**config.mk**
```make
export PLATFORM = ihp-sg13g2
export DESIGN_NAME = fetch_queue
export DESIGN_NICKNAME = d
export VERILOG_FILES = /design/src/rtl/fq_pkg.sv /design/src/rtl/fq_regfile.sv /design/src/rtl/fetch_queue.sv
export SDC_FILE = /design/constraint.sdc
export NUM_CORES = 1
export LEC_CHECK = 0
export ABC_AREA = 1
export BUFFER_PORTS_ARGS = -buffer_cell sg13g2_buf_4
export CORE_MARGIN = 20
export CORE_UTILIZATION = 49
export DETAILED_ROUTE_END_ITERATION = 8
export PLACE_DENSITY = 0.69
export RECOVER_POWER = 100
export SLEW_MARGIN = 30
export SYNTH_ARGS = -nofsm -noshare
export SYNTH_HDL_FRONTEND = slang
export SYNTH_SLANG_ARGS = --single-unit
```
**constraint.sdc**
```tcl
create_clock -name clk -period 2.3 [get_ports clk]
set_input_delay 0.115 -clock clk [delete_from_list [all_inputs] [get_ports clk]]
set_output_delay 0.115 -clock clk [all_outputs]
set_load 0.1 [all_outputs]
```
**src/rtl/fq_pkg.sv**
```systemverilog
// Shared types and sizing helpers for the dual-issue fetch queue.
// Default entry layout and geometry; the top re-declares the entry with its own IW/AW.
package fq_pkg;

  localparam int FQ_DEPTH = 8;
  localparam int FQ_IW    = 32;
  localparam int FQ_AW    = 32;

  typedef struct packed {
    logic [FQ_IW-1:0] inst;
    logic [FQ_AW-1:0] pc;
  } fq_entry_t;

  function automatic int fq_ptr_w(input int depth);
    return $clog2(depth);
  endfunction

  function automatic int fq_cnt_w(input int depth);
    return $clog2(depth) + 1;
  endfunction

endpackage

```
**src/rtl/fq_regfile.sv**
```systemverilog
// Entry storage for fetch_queue: two adjacent write ports, two adjacent async read ports.
// Data is never reset; validity is tracked by the owner's count.
module fq_regfile
  import fq_pkg::*;
#(
  parameter int  DEPTH   = FQ_DEPTH,
  parameter type entry_t = fq_entry_t,
  localparam int PW      = fq_ptr_w(DEPTH)
) (
  input  logic          clk,
  input  logic          we0,
  input  logic          we1,
  input  logic [PW-1:0] wa,
  input  entry_t        wd0,
  input  entry_t        wd1,
  input  logic [PW-1:0] ra,
  output entry_t        rd0,
  output entry_t        rd1
);

  entry_t        mem [DEPTH];
  logic [PW-1:0] wa1;
  logic [PW-1:0] ra1;

  // Pointer arithmetic wraps naturally because DEPTH is a power of two.
  assign wa1 = wa + PW'(1);
  assign ra1 = ra + PW'(1);

  always_ff @(posedge clk) begin
    if (we0) mem[wa]  <= wd0;
    if (we1) mem[wa1] <= wd1;
  end

  assign rd0 = mem[ra];
  assign rd1 = mem[ra1];

endmodule

```
**src/rtl/fetch_queue.sv**
```systemverilog
// Dual-issue instruction fetch queue feeding IF/ID: push 0-2, present oldest two, retire 0-2.
// Define FQ_STATS_EN to build the saturating stall_cycles counter; otherwise it reads 0.
module fetch_queue
  import fq_pkg::*;
#(
  parameter int DEPTH = FQ_DEPTH,
  parameter int IW    = FQ_IW,
  parameter int AW    = FQ_AW
) (
  input  logic                       clk,
  input  logic                       reset,
  input  logic                       flush,
  input  logic                       hold,
  input  logic [1:0]                 in_valid,
  input  logic [IW-1:0]              in_inst0,
  input  logic [AW-1:0]              in_pc0,
  input  logic [IW-1:0]              in_inst1,
  input  logic [AW-1:0]              in_pc1,
  output logic                       in_ready,
  input  logic [1:0]                 issue_cnt,
  output logic                       out_valid0,
  output logic [IW-1:0]              out_inst0,
  output logic [AW-1:0]              out_pc0,
  output logic                       out_valid1,
  output logic [IW-1:0]              out_inst1,
  output logic [AW-1:0]              out_pc1,
  output logic [fq_cnt_w(DEPTH)-1:0] count,
  output logic [31:0]                stall_cycles
);

  localparam int PW = fq_ptr_w(DEPTH);
  localparam int CW = fq_cnt_w(DEPTH);

  typedef struct packed {
    logic [IW-1:0] inst;
    logic [AW-1:0] pc;
  } entry_t;

  logic [PW-1:0] wr_ptr;
  logic [PW-1:0] rd_ptr;
  logic [CW-1:0] cnt;
  logic [1:0]    push_n;
  logic [1:0]    pop_n;
  logic [1:0]    issue_eff;
  entry_t        wd0, wd1, rd0, rd1;

  // Handshake: a fetch pair transfers on a clock edge where in_ready=1 (and no flush);
  // in_ready depends only on registered count, so fetch must hold data while it is low.
  assign in_ready = (cnt <= CW'(DEPTH - 2));

  always_comb begin
    push_n = 2'd0;
    if (in_ready && !flush) begin
      case (in_valid)
        2'b11:   push_n = 2'd2;
        2'b01:   push_n = 2'd1;
        default: push_n = 2'd0;
      endcase
    end
  end

  assign issue_eff = (issue_cnt == 2'd3) ? 2'd2 : issue_cnt;

  always_comb begin
    pop_n = 2'd0;
    if (!hold) begin
      if (CW'(issue_eff) > cnt) pop_n = cnt[1:0];
      else                      pop_n = issue_eff;
    end
  end

  always_ff @(posedge clk or negedge reset) begin
    if (!reset) begin
      wr_ptr <= '0;
      rd_ptr <= '0;
      cnt    <= '0;
    end else if (flush) begin
      wr_ptr <= '0;
      rd_ptr <= '0;
      cnt    <= '0;
    end else begin
      wr_ptr <= wr_ptr + PW'(push_n);
      rd_ptr <= rd_ptr + PW'(pop_n);
      cnt    <= cnt + CW'(push_n) - CW'(pop_n);
    end
  end

  assign wd0 = '{inst: in_inst0, pc: in_pc0};
  assign wd1 = '{inst: in_inst1, pc: in_pc1};

  fq_regfile #(
    .DEPTH   (DEPTH),
    .entry_t (entry_t)
  ) u_regfile (
    .clk (clk),
    .we0 (push_n != 2'd0),
    .we1 (push_n == 2'd2),
    .wa  (wr_ptr),
    .wd0 (wd0),
    .wd1 (wd1),
    .ra  (rd_ptr),
    .rd0 (rd0),
    .rd1 (rd1)
  );

  assign out_valid0 = (cnt >= CW'(1));
  assign out_valid1 = (cnt >= CW'(2));
  assign out_inst0  = rd0.inst;
  assign out_pc0    = rd0.pc;
  assign out_inst1  = rd1.inst;
  assign out_pc1    = rd1.pc;
  assign count      = cnt;

`ifdef FQ_STATS_EN
  logic [31:0] stall_q;

  always_ff @(posedge clk or negedge reset) begin
    if (!reset) begin
      stall_q <= '0;
    end else if ((in_valid != 2'b00) && !in_ready && !flush && (stall_q != 32'hFFFF_FFFF)) begin
      stall_q <= stall_q + 32'd1;
    end
  end

  assign stall_cycles = stall_q;
`else
  assign stall_cycles = 32'd0;
`endif

endmodule

```
# == Word level (Yosys, flattened, before mapping) ==
# Memories as Yosys holds them, arrays and structs flattened.
# Cells that the tools add are included.
# word_totals
regBits,10
ramBits,512
in_bits,136
output_inout_bits,167
word_cells,33
n_memories,1
# mem_list
name,words,width,read_ports,rd_ports_with_merged_regs,wr,line,rtl
u_regfile.mem,8,64,2,0,2,fq_regfile.sv:21,entry_t mem [DEPTH];
# op_classes
add_sub_neg,6
magnitude_cmp,4
eq_ne,4
n_mux,12
reduce_logical,3
# op_table
op,n
2-bit 2-to-1 mux,4
"3-bit by 1-bit adder with 3-bit output, second input constant",2
3-bit by 2-bit adder with 3-bit output,2
"2-bit equality test, second input constant",3
3-bit 2-to-1 mux,2
4-bit by 2-bit adder with 4-bit output,1
"4-bit by 1-bit >= comparator with 1-bit output, second input constant",1
"4-bit by 2-bit >= comparator with 1-bit output, second input constant",1
2-bit by 4-bit > comparator with 1-bit output,1
"4-bit by 3-bit <= comparator with 1-bit output, second input constant",1
1-bit 2-to-1 mux,4
4-bit 2-to-1 mux,1
2-bit case mux with 2 select lines,1
4-bit by 2-bit subtractor with 4-bit output,1
"2-bit by 1-bit equality test with 1-bit output, second input constant",1
2-bit nonzero test,1
1-bit logical AND,1
1-bit logical NOT,1

# == Logic depth before layout (Yosys ltp) ==
# Gate-level depths: netlist of run 1.
# logic_depth
word_depth,7
ltp_mapped,18
ltp_nobuf,13

# == Cells and area by module ==
# From an unflattened synthesis of run 1, not the netlist that was laid out.
# unflattened
hier_cells,5538
hier_area_um2,67204.1
# modules_own_cells
module,instances,cells_per_inst,area_each_um2,seq_area_each_um2
fq_regfile,1,5407,65694.5,25082.3
fetch_queue,1,131,1509.6,489.9

# == Worst setup path before layout of run 1 ==
# OpenSTA, ideal clock, no wires.
# synth_path
path_type,reg-to-output
startpoint,register cnt[2] (netlist: count[2])
endpoint,output out_valid0
arrival_time_ps,1854
required_ps,2185
path_slack_ps,331
stages_incl_launch_ff,5
path_buffers,1
cell_sequence,dfrbpq_1 buf_8 inv_4 nand3_1 nand2b_1
# synth_via
elab_chain_len,1
# synth_lines
element,line,rtl
from (decl),fetch_queue.sv:41,logic [CW-1:0] cnt;
from (signal assigned),fetch_queue.sv:84,cnt <= cnt + CW'(push_n) - CW'(pop_n);
4-bit by 1-bit >= comparator with 1-bit output,fetch_queue.sv:106,assign out_valid0 = (cnt >= CW'(1));
to (decl),fetch_queue.sv:21,"output logic out_valid0,"
# Every way passes these cells.

==> results of run 1 <==
power breakdown:
part	internal, mW	switching [mW]
Clock	6.18	3.03
Combinational	4.86	11.1
Sequential	16.2	1.79
Total	27.2	15.9
final cells by class:
class	count	area [sq um]	share of cell area, %
sequential	522	25570	36.94
multi-input combinational	2182	21450	30.98
timing repair buffer	988	10800	15.60
clock buffer	98	4445	6.421
tie	544	3948	5.703
inverter	550	3023	4.366
routing by layer:
metal   share of wire [%]  vias to the layer above  wire (um)  track usage, %
Metal1                  -                    15330          -               -
Metal4                7.7                       52      12670          0.7483
Metal3                 46                     1744      76010           24.68
Metal2                 45                    15020      74360           33.91
Metal5               0.40                        -        650          0.1481
repair_timing:
item	in CTS	in global routing
gates resized for setup	6	53
setup buffers	0	6
pin swaps	0	4
endpoints found under the hold margin	471	0
setup endpoints to repair	53	114
hold buffers	193	0
cloned	0	0
metrics by stage:
stage / setup slack, ns / utilization [%] / cells / hold WS, ns
finish: 0.1076 / 61.94 / 4884 / 0.05868
global route: -0.01014 / 61.94 / 4884 / 0.01793
CTS: -0.007891 / 62.28 / 4878 / 0.008169
detailed placement: 0.2099 / 55.46 / 4587 / 0.2799
global placement: 0.1928 / 55.46 / 4587 / 0.2766
floorplan: 0.3306 / - / 4283 / 0.2120
registers in the layout (all words and copies together), names as in the netlist:
name,cells
count,4
rd_ptr,3
u_regfile.mem,512
wr_ptr,3
cells by family after synthesis:
| logic type | Yosys count | share of synthesized area (%) |
|---|---|---|
| other | 2 | 0.02623 |
| flip-flops | 522 | 46.21 |
| AO/OA/AOI/OAI | 1598 | 30.04 |
| AND/OR/NAND/NOR | 584 | 8.694 |
| buffers and inverters | 1035 | 15.04 |
placed cells by master, fill, tap and decap left out, types with 13 or more instances in the layout:
cell type,netlist,layout
a22oi_1,745,745
inv_1,537,538
dfrbpq_1,522,522
tiehi,1,512
o21ai_1,495,495
buf_1,291,444
nor2_1,258,256
a21oi_1,208,209
dlygate4sd3_1,0,193
buf_4,42,193
nand2_1,151,152
buf_2,83,145
a221oi_1,141,141
buf_16,9,98
and3_1,38,38
nand3_1,32,32
nor4_1,32,32
tielo,1,32
nor2_2,19,21
and2_1,19,19
buf_8,60,13
path summary, 6_finish.rpt:
check | start | endpoint | slack [ns]
setup / recovery | count[2]$_DFF_PN0_ | u_regfile.mem[0][50]$_DFFE_PP_ | 0.11
max in group asynchronous | reset | rd_ptr[0]$_DFF_PN0_ | 1.65
setup reg to reg | count[2]$_DFF_PN0_ | u_regfile.mem[0][50]$_DFFE_PP_ | 0.11
hold / removal | in_valid[1] | wr_ptr[0]$_DFF_PN0_ | 0.06
min in group asynchronous | reset | count[2]$_DFF_PN0_ | 0.34
hold reg to reg | u_regfile.mem[7][35]$_DFFE_PP_ | u_regfile.mem[7][35]$_DFFE_PP_ | 0.31
tightest hold or removal path: cells and delay by family:
kind	cells	cell delay [ns]
AO/OA/AOI/OAI	2	0.12
AND/OR/NAND/NOR	1	0.05
buffers and inverters	1	0.07
==> run_results.csv, run 1 <==
group,metric,value,unit
outcome,outcome,"finished, violations left",
outcome,failed_checks,"max-fanout violations",
synth,synthTopCellsByArea,"dfrbpq_1, a22oi_1, o21ai_1",
synth,ys_top_cells_by_count,"a22oi_1, inv_1, dfrbpq_1",
timing,period_needed,2.192,ns
finish,area_growth,25.03,%
worst_setup_path,cp.depth,12,
detailed_routing,drc,0,
timing,maxSlewHeadroom,77.92,%
cts,root_buffer,"buf_16",
timing,drv_fanout,1,
synth,synth_top_cell_area_share,46.21,%
pwr,total_power,43.13,mW
synth,netlist_area,55370,sq um
pwr,peakVddDrop,12.02,mV
worst_setup_path,cp_slowest_stage_delay,0.41,ns
cts,clkTransAtPathRegs,0.03,ns
worst_setup_path,crit_chain,"nand3_1 -> nand2_1 -> inv_1 -> nand2_2 -> nor2_1 -> buf_1 -> buf_2 -> buf_2 -> buf_1 -> a22oi_1 -> dlygate4sd3_1 -> o21ai_1",
worst_setup_path,cp-end-kind,"flop",
global_route,grt_pass1_wl,241200,um
place,gp_congestion,0.5349,
finish,fin_nets,5007,
detailed_routing,drtPass1Iterations,5,
detailed_routing,postRouteAntennaNets,0,
synth,ys_seq_area_share,46.21,%
floorplanning,start_util,49.54,%
cts,cts_buffer_depth,3,
worst_setup_path,crit_required,2.52,ns
timing,tightest_slew,0.5536,ns
cts,htree_levels,4,
detailed_routing,wire_per_inst,33.52,um
timing,period_share,95.32,%
place,placed_cell_area,61990,sq um
pwr,power_density,623.0,nW/um^2
global_route,antenna_found_initial,0,
worst_setup_path,critPathBufInv,6,
worst_setup_path,crit_slowest_cell,"dlygate4sd3_1",
global_route,grt_pass1_vias,31550,
finish,stdcell_area,69230,sq um
place,io_buffers,270,
synth,synth_seq_cells,522,
detailed_routing,drtIter0Drc,2493,
worst_setup_path,crit_fanout,8,
min_path,min_path_type,"input port to flop",
synth,avgSynthCellArea,14.80,sq um
timing,report.final.slew_viol_count,0,
timing,fin_skew,0.01217,ns
job,cap_violations,0,
finish,fillCellCount,5883,
floorplanning,num_rows,88,
place,place_hpwl,124900,um
synth,ys.flop_type,"dfrbpq_1",
cts,cts_buffers,83,
synth,yosysMostFrequentCell,"a22oi_1",
worst_setup_path,critPathTopFamily,"buffers and inverters",
finish,drive_gt1_share,9.930,%
timing,max_freq,456.1,MHz
worst_setup_path,path_class,"flop to flop",
finish,n_antenna_cell,0,
floorplanning,die_h,376.2,um
timing,finalSetupViolCount,0,
floorplanning,ios,303,
synth,yosysTopAreaCell,"dfrbpq_1",
floorplanning,die-width,376.2,um
detailed_routing,via_count,32150,
floorplanning,fp.dieArea,141500,sq um
worst_setup_path,critPathArrivalTime,2.41,ns
synth,syn_inst,3741,
synth,synth_cell_types,32,
global_route,grt_max_degree,17,
global_route,grt_use_total,14.65,%
cts,cts_tree,"built",
timing,hold_violations,0,
min_path,hold_path_depth,4,
cts,worstSkewPairLatency,0.35,ns
worst_setup_path,r2r_cells,12,
pwr,power_leakage,3109,nW
cts,cts_sinks,522,
timing,finalSetupTns,0,ns
floorplanning,tap_cells,0,
synth,yosysWarningCount,1,
global_route,gr-total-overflow,0,
detailed_routing,via_per_inst,6.582,
floorplanning,core,111800,sq um
worst_setup_path,crit_path_start_kind,"flop",
detailed_routing,routed_wl,163700,um
timing,rsz0062_at_grt,"yes",
Power figures use the tool's default switching activity.
==> inputs of run 2 (changes only) <==
--- a/config.mk
+++ b/config.mk
@@ -5,9 +5,8 @@
 export SDC_FILE = /design/constraint.sdc
 export NUM_CORES = 1
 export LEC_CHECK = 0
-export ABC_AREA = 1
+export ABC_AREA = 0
 export BUFFER_PORTS_ARGS = -buffer_cell sg13g2_buf_4
-export CORE_MARGIN = 20
 export CORE_UTILIZATION = 49
 export DETAILED_ROUTE_END_ITERATION = 8
 export PLACE_DENSITY = 0.69
==> run 2 against run 1 <==
Net effect: the flow still finishes with violations (max-fanout violations); core utilization down 3.1 points; sequential share of layout area fell by 1.1 points; combinational power barely moved.
==> run_results.csv, run 2 <==
group,metric,value,unit
outcome,outcome,"finished, violations left",
outcome,failed_checks,"max-fanout violations",
synth,synthTopCellsByArea,"dfrbpq_1, mux2_1, nand2_1",
synth,syn_inst,3238,
timing,finalSetupViolCount,0,
synth,yosysWarningCount,1,
cts,cts_tree,"built",
cts,cts_buffer_depth,3,
finish,layout_commonest_cell,"nand2_1",
worst_setup_path,crit_path_start_kind,"flop",
synth,avgSynthCellArea,18.45,sq um
pwr,p_sw_share,32.62,%
timing,layout_setup_ws,0.1262,ns
pwr,clkPwrFrac,21.9,%
finish,drive_gt1_share,12.90,%
cts,cts_buffers,83,
floorplanning,num_rows,92,
timing,fin_skew,0.007854,ns
finish,fillCellCount,6340,
worst_setup_path,r2r_cells,9,
finish,top_register,"u_regfile.mem",
detailed_routing,wire_per_inst,32.38,um
synth,ys_seq_area_share,42.81,%
detailed_routing,drtIter0Drc,1456,
detailed_routing,via_per_inst,6.142,
synth,netlist_area,59760,sq um
worst_setup_path,crit_required,2.52,ns
synth,synth_cell_types,37,
synth,ys.flop_type,"dfrbpq_1",
timing,hold_violations,0,
finish,area_growth,19.30,%
timing,rsz0062_at_grt,"no",
global_route,grt_use_total,12.03,%
timing,period_share,94.51,%
floorplanning,ios,303,
finish,largest_register_ffs,512,
worst_setup_path,path_class,"flop to flop",
worst_setup_path,crit_fanout,8,
detailed_routing,drc,0,
global_route,grt_pass1_wl,206700,um
place,dp_cells,4026,
finish,final_cell_count_no_fill,4324,
job,cap_violations,0,
timing,max_freq,460.0,MHz
pwr,p_comb_share,37.5,%
synth,ys_top_cells_by_count,"nand2_1, dfrbpq_1, a22oi_1",
timing,drv_fanout,1,
global_route,antenna_found_initial,0,
finish,layout_common_cells,"nand2_1, dfrbpq_1, tiehi, a22oi_1, buf_1",
place,io_buffers,270,
detailed_routing,via_count,26560,
detailed_routing,postRouteAntennaNets,0,
place,place_ws,0.2003,ns
timing,period_needed,2.174,ns
detailed_routing,drtPass1Iterations,5,
cts,worstSkewPairLatency,0.34,ns
floorplanning,die_h,384.2,um
pwr,total_power,41.93,mW
pwr,power_density,588.1,nW/um^2
cts,clkTransAtPathRegs,0.02,ns
min_path,min_path_type,"input port to flop",
cts,root_buffer,"buf_16",
pwr,power_switching,13.68,mW
pwr,peakVddDrop,12.87,mV
pwr,power_leakage,3613,nW
floorplanning,fp.dieArea,147600,sq um
worst_setup_path,cp-end-kind,"flop",
synth,synth_seq_cells,522,
global_route,grt_max_degree,17,
pwr,p_int,28.25,mW
floorplanning,start_util,49.31,%
synth,yosysTopAreaCell,"dfrbpq_1",
finish,n_antenna_cell,0,
timing,tightest_slew,0.5377,ns
global_route,gr-total-overflow,0,
synth,synth_top_cell_area_share,42.81,%
pwr,sequentialPowerShare,40.6,%
cts,cts_sinks,522,
finish,fin_nets,4447,
timing,finalSetupTns,0,ns
place,gp_congestion,0.5224,
timing,report.final.slew_viol_count,0,
min_path,hold_path_depth,4,
synth,yosysMostFrequentCell,"nand2_1",
global_route,grt_pass1_vias,27040,
floorplanning,core,121200,sq um
place,place_hpwl,106700,um
detailed_routing,routed_wl,140000,um
worst_setup_path,critPathArrivalTime,2.39,ns
floorplanning,tap_cells,0,
finish,utilization,58.82,%
floorplanning,die-width,384.2,um
cts,htree_levels,4,
timing,maxSlewHeadroom,78.56,%
run 2: cell count changes in the layout (fill, tap and decap cells not counted), sizes merged, moves of 90 or more:
cell	before	now
a221oi	141	2
buf	893	788
mux2	0	360
o21ai	495	51
a22oi	745	428
mux4	0	128
nor2	277	88
inv	550	8
nor2b	13	103
nand2	154	884
run 2: timing repair:
item,in CTS,in global routing
endpoints found under the setup margin,12,105
gates resized for setup,6,26
pin swaps,0,3
setup buffers,0,8
hold buffers,192,0
endpoints found under the hold margin,504,0
run 2: worst max-delay path, cell delays in order (launching register included):
cell,delay [ns]
dfrbpq_1,0.23
and3_2,0.14
or3_1,0.23
buf_1,0.13
nor4_1,0.25
buf_1,0.31
buf_1,0.27
buf_1,0.27
a22oi_1,0.15
nand2_1,0.06
run 2: final cells by class:
type | count | area (sq um) | share of cell area [%]
Inverter | 8 | 45.36 | 0.06363
Tie cell | 544 | 3948 | 5.538
Sequential cell | 522 | 25570 | 35.87
Clock buffer | 98 | 4445 | 6.236
Multi-Input combinational cell | 2270 | 27250 | 38.22
Timing Repair Buffer | 882 | 10030 | 14.07
run 2: final timing paths:
kind / from / end / slack (ns)
worst max register to register: count[2]$_DFF_PN0_ / u_regfile.mem[1][29]$_DFFE_PP_ / 0.13
worst max-delay path: count[2]$_DFF_PN0_ / u_regfile.mem[1][29]$_DFFE_PP_ / 0.13
worst min register to register: u_regfile.mem[1][40]$_DFFE_PP_ / u_regfile.mem[1][40]$_DFFE_PP_ / 0.28
min in group asynchronous: reset / wr_ptr[0]$_DFF_PN0_ / 0.47
worst min-delay path: in_valid[1] / wr_ptr[0]$_DFF_PN0_ / 0.09
max in group asynchronous: reset / count[3]$_DFF_PN0_ / 1.57
run 2: power by group through the flow:
stage	registers, mW	logic [mW]	clock network [mW]
finish	17.0	15.7	9.17
global route	17.2	16.5	9.53
CTS	17.1	16.0	9.21
detailed placement	17.2	15.4	0
global placement	17.1	15.3	0
floorplan	16.7	12.0	0
run 2: layer usage:
metal   routed length [um]  up-vias  global-route usage, %
Metal1                   -    13520                      -
Metal2               71310    12340                  28.99
Metal3               63350      683                  19.79
Metal4                5274       16                 0.1503
Metal5                  84        -                      0
run 2: cell families after synthesis:
family	Yosys count	share of synthesized area (%)
AND/OR/NAND/NOR	1118	15.42
flip-flops	522	42.81
XOR/XNOR	8	0.1944
multiplexers	488	19.10
AO/OA/AOI/OAI	656	11.38
other	2	0.02430
buffers and inverters	444	11.08
run 2: metrics by stage:
step	hold slack (ns)	area (sq um)
2_1_floorplan	0.2120	63690
3_3_place_gp	0.2730	64240
3_5_place_dp	0.2777	64240
4_1_cts	0.05160	71840
5_1_grt	0.06599	71290
6_report	0.09271	71290
